<file path="src/rtl/if_fetch_stage.sv">
// Instruction-fetch stage feeding the IF/ID register.
// Owns the PC and the handshake with a variable-latency instruction memory.
// It also handles stalls, branch/jump redirects and redirects that arrive while a fetch is outstanding.
// Optional: define FETCH_PERF_CNT_EN to add a saturating fetchCountOut counter.
module if_fetch_stage #(
   parameter int unsigned PC_WIDTH   = 12,
   parameter int unsigned INST_WIDTH = 19,
   parameter logic [PC_WIDTH-1:0] RESET_PC = '0
) (
   input  logic                  clk,
   input  logic                  rst,
   input  logic                  stallIF,
   input  logic                  branchTaken,
   input  logic [PC_WIDTH-1:0]   branchTarget,
   input  logic                  jumpTaken,
   input  logic [PC_WIDTH-1:0]   jumpTarget,
   output logic                  imemReq,
   output logic [PC_WIDTH-1:0]   imemAddr,
   input  logic                  imemReady,
   input  logic [INST_WIDTH-1:0] imemData,
   output logic [PC_WIDTH-1:0]   pcPlusOneIF,
   output logic [INST_WIDTH-1:0] instIF,
   output logic                  instValidIF,
   output logic                  fetchBubbleIF
`ifdef FETCH_PERF_CNT_EN
   ,
   output logic [15:0]           fetchCountOut
`endif
);

   localparam logic [1:0] FETCH = 2'd0;
   localparam logic [1:0] HOLD  = 2'd1;
   localparam logic [1:0] DROP  = 2'd2;

   logic [1:0]            state, state_nxt;
   logic [PC_WIDTH-1:0]   pc, pc_nxt;
   logic [PC_WIDTH-1:0]   saved_target, saved_target_nxt;
   logic [INST_WIDTH-1:0] hold_reg, hold_reg_nxt;
   logic                  redirect;
   logic [PC_WIDTH-1:0]   target;
   logic [PC_WIDTH-1:0]   pc_inc;

   assign redirect = branchTaken | jumpTaken;
   assign target   = branchTaken ? branchTarget : jumpTarget;
   assign pc_inc   = pc + PC_WIDTH'(1);

   // State, PC, hold buffer and pending redirect target registers
   always_ff @(posedge clk or posedge rst) begin
      if (rst) begin
         state        <= FETCH;
         pc           <= RESET_PC;
         hold_reg     <= '0;
         saved_target <= '0;
      end else begin
         state        <= state_nxt;
         pc           <= pc_nxt;
         hold_reg     <= hold_reg_nxt;
         saved_target <= saved_target_nxt;
      end
   end

   // Next-state and PC update
   always_comb begin
      state_nxt        = state;
      pc_nxt           = pc;
      hold_reg_nxt     = hold_reg;
      saved_target_nxt = saved_target;
      case (state)
         FETCH: begin
            if (imemReady) begin
               if (redirect) begin
                  pc_nxt = target;
               end else if (stallIF) begin
                  hold_reg_nxt = imemData;
                  state_nxt    = HOLD;
               end else begin
                  pc_nxt = pc_inc;
               end
            end else if (redirect) begin
               // Address must stay stable until the memory answers
               saved_target_nxt = target;
               state_nxt        = DROP;
            end
         end
         HOLD: begin
            if (redirect) begin
               pc_nxt    = target;
               state_nxt = FETCH;
            end else if (!stallIF) begin
               pc_nxt    = pc_inc;
               state_nxt = FETCH;
            end
         end
         DROP: begin
            if (redirect) begin
               saved_target_nxt = target;
            end
            if (imemReady) begin
               pc_nxt    = redirect ? target : saved_target;
               state_nxt = FETCH;
            end
         end
         default: begin
            state_nxt = FETCH;
         end
      endcase
   end

   // Memory request and IF/ID-facing outputs
   always_comb begin
      imemReq       = ~rst & (state != HOLD);
      imemAddr      = pc;
      pcPlusOneIF   = pc_inc;
      instValidIF   = ((state == FETCH) & imemReady & ~redirect) |
                      ((state == HOLD) & ~redirect);
      instIF        = '0;
      if (instValidIF) begin
         instIF = (state == HOLD) ? hold_reg : imemData;
      end
      fetchBubbleIF = ~instValidIF & ~stallIF;
   end

`ifdef FETCH_PERF_CNT_EN
   logic [15:0] fetch_count;

   // Saturating count of instructions handed to IF/ID
   always_ff @(posedge clk or posedge rst) begin
      if (rst) begin
         fetch_count <= '0;
      end else if (instValidIF && !stallIF && (fetch_count != 16'hFFFF)) begin
         fetch_count <= fetch_count + 16'd1;
      end
   end

   assign fetchCountOut = fetch_count;
`endif

endmodule

</file>
<file path="config.mk">
export PLATFORM = ihp-sg13g2
export DESIGN_NAME = if_fetch_stage
export DESIGN_NICKNAME = d
export VERILOG_FILES = /design/src/rtl/if_fetch_stage.sv
export SDC_FILE = /design/constraint.sdc
export NUM_CORES = 1
export LEC_CHECK = 0
export BUFFER_PORTS_ARGS = -buffer_cell sg13g2_buf_2
export CAP_MARGIN = 40
export CORE_ASPECT_RATIO = 0.8
export CORE_MARGIN = 22
export CORE_UTILIZATION = 30
export CTS_CLUSTER_DIAMETER = 50
export DETAILED_ROUTE_END_ITERATION = 7
export GPL_TIMING_DRIVEN = 0
export PLACE_DENSITY_LB_ADDON = 0.3
export SETUP_SLACK_MARGIN = 0.5
export SYNTH_ARGS = -nofsm -noshare
export SYNTH_HDL_FRONTEND = slang
export SYNTH_SLANG_ARGS = --single-unit
</file>
<file path="constraint.sdc">
create_clock -name clk -period 1.4 [get_ports clk]
set_clock_uncertainty 0.2 [all_clocks]
set_input_delay 0.14 -clock clk [delete_from_list [all_inputs] [get_ports clk]]
set_output_delay 0.14 -clock clk [all_outputs]
set_load 0.01 [all_outputs]
</file>
==> Yosys cells after proc, flatten, opt, wreduce, memory -nomap -nowiden <==
Cells that the tools add are included.
{ "op_classes": {"n_addsub": 1, "eq_ne": 10, "n_mux": 19, "bitwise": 11, "n_reduce_logical": 7} }
{ "ops": {"columns": ["op", "n"], "rows": [
  ["$mux 12", 7],
  ["$mux 19", 2],
  ["$pmux 12 s3", 1],
  ["$pmux 12 s2", 1],
  ["$mux 2", 7],
  ["$add 12x1->12 const B", 1],
  ["$ne 3x3->1 const B", 4],
  ["$ne 2x2->1 const B", 3],
  ["$pmux 2 s3", 1],
  ["$and 1x1->1", 5],
  ["$reduce_and 5->1", 1],
  ["$not 1->1", 4],
  ["$reduce_and 4->1", 1],
  ["$reduce_and 3->1", 1],
  ["$reduce_bool 3->1", 1],
  ["$eq 2x1->1 const B", 1],
  ["$eq 2x2->1 const B", 1],
  ["$logic_not 2->1", 1],
  ["$ne 2x1->1 const B", 1],
  ["$or 1x1->1", 2],
  ["$reduce_and 2->1", 1],
  ["$reduce_bool 2->1", 1]
]} }
{ "totals": {"register_bits": 45, "inputBits": 49, "out_inout_bits": 46, "word_cells": 52} }

==> Depth between registers and ports, before layout <==
Gate-level depths: netlist of the first run.
{ "depth": {"word_depth": 6, "ltp_mapped": 7, "mapped_depth_nobuf": 5} }

==> Least setup slack after synthesis of the first run <==
OpenSTA, ideal clock, no wires.
{ "synth_path": {"path_kind": "register -> output", "start": "register pc[1] (netlist: imemAddr[1])", "end": "output pcPlusOneIF[11]", "arrival_time_ns": 0.913, "required_time_ns": 1.060, "path_slack_ns": 0.147, "stages_incl_launch_ff": 5, "n_path_buf": 0, "path_cell_list": "dfrbpq_1 nand4_1 nor2_2 and4_1 xor2_1"} }
{ "synth_via": {"elab_chain_cells": 1} }
{ "synth_lines": {"columns": ["element", "line", "source"], "rows": [
  ["from (decl)", "36", "logic [PC_WIDTH-1:0] pc, pc_nxt;"],
  ["from (signal assigned)", "56", "pc <= pc_nxt;"],
  ["$add 12x1->12", "45", "assign pc_inc = pc + PC_WIDTH'(1);"],
  ["to (decl)", "21", "output logic [PC_WIDTH-1:0] pcPlusOneIF,"]
]} }
No other way between the ends.

==> Worst setup path after layout of the first run <==
{ "layout_path": {"start": "register pc[5] (netlist: imemAddr[5])", "end": "output pcPlusOneIF[11]"} }
Same word-level chain as after synthesis.

==> impl_metrics.yaml, run 1 <==
status:
  status: "finished, violations left"
  violations: "negative setup slack"
synthesis:
  syn_inst: 335
  ys_seq_area_share_pct: 43.79
  synth_nets: 384
  syn-cell-area_um2: 5035
  synth.avg_cell_area_um2: 15.03
  synth_top_area_share_pct: 43.79
  synth_ff_type: "dfrbpq_1"
  ys_top_cells_by_area: "dfrbpq_1, nand2_1, a21oi_1"
  ys_types: 30
  synth_xor_area_share_pct: 3.171
  synth_warnings: 1
  synthSimpleGateAreaFrac_pct: 21.08
  synth_compound_area_share_pct: 19.49
  yosys_register_bits: 45
  synth_mux_area_share_pct: 7.568
  yosysTopAreaCell: "dfrbpq_1"
  synth_comb_area_leader: "simple AND/OR/NAND/NOR gates"
power_and_ir_drop:
  ir_drop_v: 0.006564
  leakage_nw: 559.2
  power_density_nw_per_um2: 446.7
critical_path:
  worstPathRequired_ps: 1060
  crit_chain: "nand4_1 -> buf_2 -> nor2_2 -> and4_1 -> xor2_1 -> buf_2"
  r2r-end: "imemAddr[7]$_DFFE_PP0P_"
  crit_path_max_fanout: 7
  r2r_slack_ps: -50
  cpPeakStageDelay_ps: 240
  reg2reg_depth: 10
  r2r_start: "state[1]$_DFFE_PP0P_"
  slowest_stage: "dfrbpq_2"
  cpMostUsedCell: "buf_2"
  crit_type: "reg2out"
  worstPathArrival_ps: 1180
  critPathLaunchType: "register"
  cp-end-kind: "output port"
sta:
  setup_tns_ps: -666.9
  setup_violations: 15
  min_period_ps: 1515
  hold_viol_final: 0
  worst_pin_slew_ps: 235.2
  slew_headroom_pct: 90.62
  rsz0062_at_grt: "yes"
  min_period_over_period_pct: 108.2
  fmax_ghz: 0.6600
  hold_slack_ps: 26.22
  finalWorstSetupSlack_ps: -115.1
  drv_fanout: 0
  final_max_slew_viol_count: 0
clock_network:
  cts_buffers: 9
  clk_transition_reported_paths_ps: 30
  cts-root-buf: "buf_8"
  clockBufferDepth: 2
  clk-insertion-delay-late_ps: 180
  cts_tree: "built"
  h-tree-depth: 3
  cts_sinks: 45
grt:
  grt_pass1_wl_um: 25120
  grt_start_max_net_pins: 9
  grtUsagemetal4_pct: 0
  globalRoutemetal2Util_pct: 19.46
  antenna_found_initial: 0
  grtUsageTotal_pct: 7.385
  first_global_vias: 3465
  overflow: 0
  grt.busiest_layer: "Metal2"
  grt_util_metal3_pct: 11.06
floorplanning:
  dieArea_um2: 30190
  tap_cells: 0
  ios: 95
  start_util_pct: 30.73
  dieWidth_um: 188.8
  core_area_um2: 16380
  fp.dieH_um: 159.9
  num_rows: 30
layout:
  final_layout_size_suffix_gt1_share_pct: 48.30
  fill_cells: 849
  finish.utilization_pct: 55.67
  multi_input_area_um2: 2901
  nets: 632
  layout_common_cells: "buf_2, buf_1, buf_8"
  stdcell_count: 588
  antenna_cells: 0
  postLayoutCellArea_um2: 9121
  regArea_um2: 2228
  final_common_cell: "buf_2"
  syn2layout_area_growth_pct: 81.15
  largest_reg_flops: 19
routing:
  detail_route.drc_violations: 0
  vias_per_cell: 5.745
  first_pass_iters: 4
  wirelength_um: 16970
  drt-initial-drc-count: 175
  antenna_left: 0
  num_vias: 3378
  wl_per_cell_um: 28.87
place:
  dp.cells: 455
  place_congestion: 0.5176
  dpl_cell_area_um2: 6490
  port_buffers: 93
  dpl.hpwl_um: 11360
flow_run:
  maxCapViolations: 0
worst_hold_path:
  hold_end: "saved_target[8]$_DFFE_PP0P_"
  hp-start: "branchTarget[8]"
  min_path_type: "in2reg"
  holdPathStages: 3
cells by family after synthesis:
family                    Yosys count
and+or+nand+nor                   126
buffers and inverters              31
AOI/OAI and AO/OA                 101
xor gates and xnor gates           11
DFF                                45
muxes                              21
worst max path at each step:
stage | startpoint | end | slack [ps] | depth (start not counted)
global route | imemAddr[5]$_DFFE_PP0P_ | pcPlusOneIF[11] | -200 | 6
finish | imemAddr[5]$_DFFE_PP0P_ | pcPlusOneIF[11] | -120 | 6
global placement | imemAddr[4]$_DFFE_PP0P_ | pcPlusOneIF[11] | 100 | 5
floorplan | imemAddr[4]$_DFFE_PP0P_ | imemAddr[11]$_DFFE_PP0P_ | 220 | 5
detailed placement | jumpTaken | hold_reg[1]$_DFFE_PP0P_ | -440 | 9
CTS | imemAddr[1]$_DFFE_PP0P_ | pcPlusOneIF[11] | -50 | 6
timing repair:
| action | 4_1_cts | 5_1_grt |
|---|---|---|
| hold endpoints to repair | 29 | 0 |
| hold buffers | 29 | 0 |
| setup endpoints to repair | 94 | 114 |
| pin swaps | 37 | 29 |
| setup buffers | 71 | 17 |
| gates resized for setup | 136 | 37 |
final cells by class:
cell class	count	share of cell area, %
clock buffers	13	2.646
repair buffers	237	35.33
inverters	9	0.8753
flip-flops and latches	45	24.43
plain buffers	22	4.734
multi-input cells	259	31.81
clock inverters	3	0.1790
metrics by stage:
stage / power (mW) / setup WS (ps)
after CTS: 3.989 / -50.16
after detailed placement: 2.853 / -442.9
after global placement: 2.812 / 96.17
after floorplan: 2.551 / 221.0
final: 4.075 / -115.1
after global routing: 4.223 / -196.5
layer usage:
metal,vias up,wire length [µm]
Metal5,-,64
Metal3,101,6829
Metal1,1691,-
Metal2,1580,9410
Metal4,6,669
critical path: cells and delay by family, from the launching register on:
| kind | cells | cell delay (ps) |
|---|---|---|
| xor+xnor | 1 | 110 |
| flops | 1 | 240 |
| simple gates | 3 | 440 |
| buf+inv | 2 | 220 |
power breakdown:
part	internal [mW]	switching, mW
sequential	2.06	0.141
clock	0.512	0.369
combinational	0.595	0.398
cells in the mapped netlist, types with 3 or more instances:
cell	number
xnor2_1	3
nor2b_1	19
nand2b_1	8
nand2_1	59
dfrbpq_1	45
o21ai_1	38
nor2_1	16
a221oi_1	4
nand3b_1	3
a21oi_1	42
inv_1	9
a21o_1	7
xor2_1	8
and2_1	3
a22oi_1	10
nand4_1	3
mux2_1	21
buf_1	15
buf_2	4
(Power assumes the default switching activity.)
==> run 2, diff against run 1 <==
Settings changed: PLACE_DENSITY_LB_ADDON 0.3 to unset.
==> run 2 against run 1 <==
  * The run still ends with negative setup slack unresolved
  * Die area did not move
  * Sequential share of layout area is 0.21 points higher
  * Largest power group unchanged
  * Highest routed layer is now Metal4
  * Critical path depth is 1 higher
  * Register-to-register slack gained 30 ps
==> impl_metrics.yaml, run 2 (same netlist as run 1, synthesis figures left out) <==
status:
  status: "finished, violations left"
  violations: "negative setup slack"
clock_network:
  clockBufferDepth: 2
  cts_sinks: 45
  cts_tree: "built"
  clk-insertion-delay-late_ps: 180
  cts-root-buf: "buf_8"
  h-tree-depth: 3
  clk_transition_reported_paths_ps: 30
  cts_buffers: 9
floorplanning:
  tap_cells: 0
  dieArea_um2: 30190
  ios: 95
  dieWidth_um: 188.8
  start_util_pct: 30.73
  fp.dieH_um: 159.9
  num_rows: 30
  core_area_um2: 16380
critical_path:
  critPathLaunchType: "register"
  cp-end-kind: "output port"
  cpMostUsedCell: "buf_1"
  slowest_stage: "dfrbpq_2"
  crit_path_max_fanout: 4
  worstPathRequired_ps: 1060
  crit_family: "buffers and inverters"
  path_buf_inv: 4
  worstPathArrival_ps: 1140
  crit_type: "reg2out"
  cpPeakStageDelay_ps: 190
  crit_chain: "buf_8 -> nand4_1 -> nor2_2 -> buf_1 -> buf_1 -> xor2_1 -> buf_2"
  r2r_slack_ps: -20
layout:
  finish.utilization_pct: 55.19
  antenna_cells: 0
  final_layout_size_suffix_gt1_share_pct: 47.77
  nets: 628
  layout_common_cells: "buf_2, buf_1, buf_8"
  syn2layout_area_growth_pct: 79.60
  largest_reg_flops: 19
  final_common_cell: "buf_2"
sta:
  min_period_over_period_pct: 105.8
  rsz0062_at_grt: "yes"
  fmax_ghz: 0.6752
  setup_violations: 7
  finalWorstSetupSlack_ps: -81.11
  slew_headroom_pct: 89.79
  hold_viol_final: 0
  worst_pin_slew_ps: 255.9
  hold_slack_ps: 10.60
  drv_fanout: 0
  min_period_ps: 1481
  final_max_slew_viol_count: 0
worst_hold_path:
  min_path_type: "in2reg"
grt:
  antenna_found_initial: 0
  grtUsageTotal_pct: 7.091
  first_global_vias: 3437
  grt_start_max_net_pins: 9
  overflow: 0
  grt_pass1_wl_um: 24510
routing:
  wl_metal2_um: 9283
  num_vias: 3332
  wl_per_cell_um: 28.31
  metal4_length_um: 467
  wirelength_um: 16530
  detail_route.drc_violations: 0
  drt-initial-drc-count: 198
  first_pass_iters: 4
  wl_metal3_um: 6783
  antenna_left: 0
  vias_per_cell: 5.705
power_and_ir_drop:
  power_mw: 4.076
  leakage_nw: 558.3
  ir_drop_v: 0.007847
  power_density_nw_per_um2: 450.8
place:
  port_buffers: 93
  dpl.hpwl_um: 11270
  place_congestion: 0.5167
flow_run:
  maxCapViolations: 0
-- run 2: worst paths after layout --
check / start / end / cells after the start
hold / removal: branchTarget[9] / saved_target[9]$_DFFE_PP0P_ / 3
setup / recovery: imemAddr[1]$_DFFE_PP0P_ / pcPlusOneIF[8] / 7
min in group asynchronous: rst / hold_reg[17]$_DFFE_PP0P_ / 3
setup reg to reg: imemAddr[1]$_DFFE_PP0P_ / imemAddr[10]$_DFFE_PP0P_ / 10
max in group asynchronous: rst / imemAddr[10]$_DFFE_PP0P_ / 4
hold reg to reg: saved_target[11]$_DFFE_PP0P_ / saved_target[11]$_DFFE_PP0P_ / 2
-- run 2: layout make-up --
cell class / instances / area [µm²]
Clock inverter: 3 / 16.33
Fill cell: 874 / 7341
Clock buffer: 13 / 241.3
Inverter: 9 / 72.58
Buffer: 22 / 439.1
Multi-Input combinational cell: 259 / 2916
Timing Repair Buffer: 233 / 3130
Sequential cell: 45 / 2228
-- run 2: through the flow --
stage / cell area [µm²] / setup TNS, ps / worst slack (ps) / std cells
finish: 9043 / -250.0 / -81.11 / 584
global route: 9043 / -942.8 / -155.5 / 584
CTS: 8546 / -113.8 / -50.64 / 561
detailed placement: 6497 / -6367 / -437.4 / 456
global placement: 6294 / 0 / 84.31 / 428
floorplan: 5450 / 0 / 221.0 / 335
-- run 2: report_power, final --
group,internal [mW],switching [mW]
registers,2.06,0.131
logic,0.604,0.407
clock network,0.512,0.362
-- run 2: what timing repair did --
item                                    in CTS  in global routing
hold buffers                                26                  0
gates resized for setup                    115                 54
pin swaps                                   24                 58
endpoints found under the hold margin       26                  0
endpoints found under the setup margin      78                 99
setup buffers                               63                 23
-- run 2: worst reg2reg max path, delay by kind of cell (launching register included) --
family	cells	stage delay, ps
buffers and inverters	6	520
AOI/OAI and AO/OA	2	140
DFF	1	190
and+or+nand+nor	2	250
-- run 2: per-layer routing --
layer   global-route usage [%]  share of wire (%)
Metal3                   10.65                 41
Metal2                   18.65                 56
Metal5                       0                  0
Metal4                       0                2.8
==> run 3, diff against run 2 <==
--- a/config.mk
+++ b/config.mk
@@ -10,5 +10,5 @@
 export CORE_ASPECT_RATIO = 0.8
 export CORE_MARGIN = 22
-export CORE_UTILIZATION = 30
+export CORE_UTILIZATION = 32
 export CTS_CLUSTER_DIAMETER = 50
 export DETAILED_ROUTE_END_ITERATION = 7
==> constraint.sdc (replaced) <==
create_clock -name clk -period 1.4 [get_ports clk]
set_clock_uncertainty 0.2 [all_clocks]
set_input_delay 0.14 -clock clk [delete_from_list [all_inputs] [get_ports clk]]
set_output_delay 0.14 -clock clk [all_outputs]
set_load 0.05 [all_outputs]
==> run 3 against run 2 <==
  * The run still ends with negative setup slack unresolved
  * Critical path depth grew 5
  * Wire length grew 18%
  * Non-clock buffer count grew 29
  * Final cell count grew 5.0%
  * Combinational power grew 63%
  * Cell area grew 14%
  * Maximum frequency shrank 8.7%
==> impl_metrics.yaml, run 3 (same netlist as run 1, synthesis figures left out) <==
critical_path:
  cpPeakStageDelay_ps: 200
  cp-end-kind: "register"
  cpMostUsedCell: "buf_1"
  crit_chain: "buf_8 -> nand4_1 -> nor2_2 -> buf_2 -> and2_1 -> buf_1 -> buf_1 -> buf_1 -> buf_1 -> buf_2 -> a21oi_2 -> o21ai_1"
  worstPathRequired_ps: 1240
  slowest_stage: "dfrbpq_2"
  critPathLaunchType: "register"
  crit_type: "reg2reg"
  worstPathArrival_ps: 1470
  crit_path_max_fanout: 3
layout:
  multi_input_area_um2: 2938
  fill_cells: 629
  syn2layout_area_growth_pct: 104.8
  layout_common_cells: "buf_8, buf_2, buf_1"
  largest_reg_flops: 19
  regArea_um2: 2228
  postLayoutCellArea_um2: 10310
  antenna_cells: 0
  nets: 657
  final_common_cell: "buf_8"
  final_layout_size_suffix_gt1_share_pct: 48.61
routing:
  wl_metal3_um: 7093
  wl_per_cell_um: 31.70
  num_vias: 3682
  antenna_left: 0
  wirelength_um: 19430
  detail_route.drc_violations: 0
  drt-initial-drc-count: 360
  first_pass_iters: 4
  metal4_length_um: 1357
  wl_metal2_um: 10940
  vias_per_cell: 6.007
worst_hold_path:
  min_path_type: "in2reg"
floorplanning:
  ios: 95
  start_util_pct: 32.77
  dieWidth_um: 184.2
  fp.dieH_um: 156.2
  dieArea_um2: 28780
  core_area_um2: 15360
  tap_cells: 0
  num_rows: 29
sta:
  drv_fanout: 0
  finalWorstSetupSlack_ps: -222.6
  min_period_ps: 1623
  hold_viol_final: 0
  slew_headroom_pct: 90.12
  setup_violations: 40
  final_max_slew_viol_count: 0
  rsz0062_at_grt: "yes"
  min_period_over_period_pct: 115.9
  worst_pin_slew_ps: 247.7
  fmax_ghz: 0.6163
  setup_tns_ps: -2476
grt:
  first_global_vias: 3469
  overflow: 0
  grt_pass1_wl_um: 24780
  grt_start_max_net_pins: 9
  grtUsageTotal_pct: 7.710
  antenna_found_initial: 0
clock_network:
  h-tree-depth: 3
  cts_buffers: 9
  clk-insertion-delay-late_ps: 180
  clockBufferDepth: 2
  cts_sinks: 45
  clk_transition_reported_paths_ps: 30
  cts-root-buf: "buf_8"
  cts_tree: "built"
place:
  dp_slack_ps: -399.1
  dpl_cell_area_um2: 6512
  place_congestion: 0.5116
  dpl.hpwl_um: 11190
  port_buffers: 93
power_and_ir_drop:
  ir_drop_v: 0.005183
  leakage_nw: 470.2
  power_density_nw_per_um2: 458.0
flow_run:
  maxCapViolations: 0
status:
  status: "finished, violations left"
  violations: "negative setup slack"
run 3: cell types whose count changed in the layout (fill, tap and decap cells not counted), sizes merged:
cell / delta
buf: +27
dlygate4sd3: +2
run 3: metal layers:
layer,vias to the layer above,share of wire (%),global-route usage (%)
Metal5,-,0.23,0
Metal2,1768,56,21.39
Metal4,4,7.0,0.3828
Metal3,163,36,10.51
Metal1,1747,-,-
run 3: final cells by class:
cell class                 instances  area share [%]
clock inverter                     3          0.1584
inverter                           9          0.7742
sequential                        45           21.61
multi-input combinational        259           28.49
timing repair buffer             262           41.93
clock buffer                      13           2.340
buffer                            22           4.698
run 3: per-stage QoR:
stage | hold WS, ps | total power, mW | std cells | util [%]
after floorplan | 62.12 | 2.752 | 335 | -
after global routing | 19.43 | 4.856 | 613 | 67.11
after global placement | 73.35 | 3.011 | 428 | 41.06
after detailed placement | 74.96 | 3.048 | 456 | 42.38
after CTS | 1.330 | 4.307 | 574 | 59.41
final | 17.68 | 4.723 | 613 | 67.11
run 3: path summary, 6_finish.rpt:
check / slack, ps / cells after the start / start / to
worst max-delay path: -220 / 12 / imemAddr[1]$_DFFE_PP0P_ / imemAddr[9]$_DFFE_PP0P_
worst min-delay path: 20 / 3 / branchTarget[5] / saved_target[5]$_DFFE_PP0P_
worst max register to register: -220 / 12 / imemAddr[1]$_DFFE_PP0P_ / imemAddr[9]$_DFFE_PP0P_
worst min register to register: 90 / 2 / saved_target[10]$_DFFE_PP0P_ / saved_target[10]$_DFFE_PP0P_
max in group asynchronous: 500 / 4 / rst / imemAddr[5]$_DFFE_PP0P_
min in group asynchronous: 170 / 3 / rst / hold_reg[7]$_DFFE_PP0P_
run 3: timing repair:
action                                  CTS  global route
endpoints found under the setup margin   94           102
resized for setup                       188           110
endpoints found under the hold margin    27             1
gates cloned                              0             0
pin swaps                                32            47
hold buffers                             27             1
setup buffers                            75            38
run 3: critical path: cells and delay by family, from the launching register on:
family / cells / cell delay (ps)
buffers and inverters: 7 / 550
DFF: 1 / 200
AOI/OAI and AO/OA: 2 / 150
and+or+nand+nor: 3 / 400
run 3: power by group:
part	internal, mW	switching [mW]
combinational	0.936	0.716
sequential	2.06	0.136
clock	0.512	0.363
total	3.51	1.22
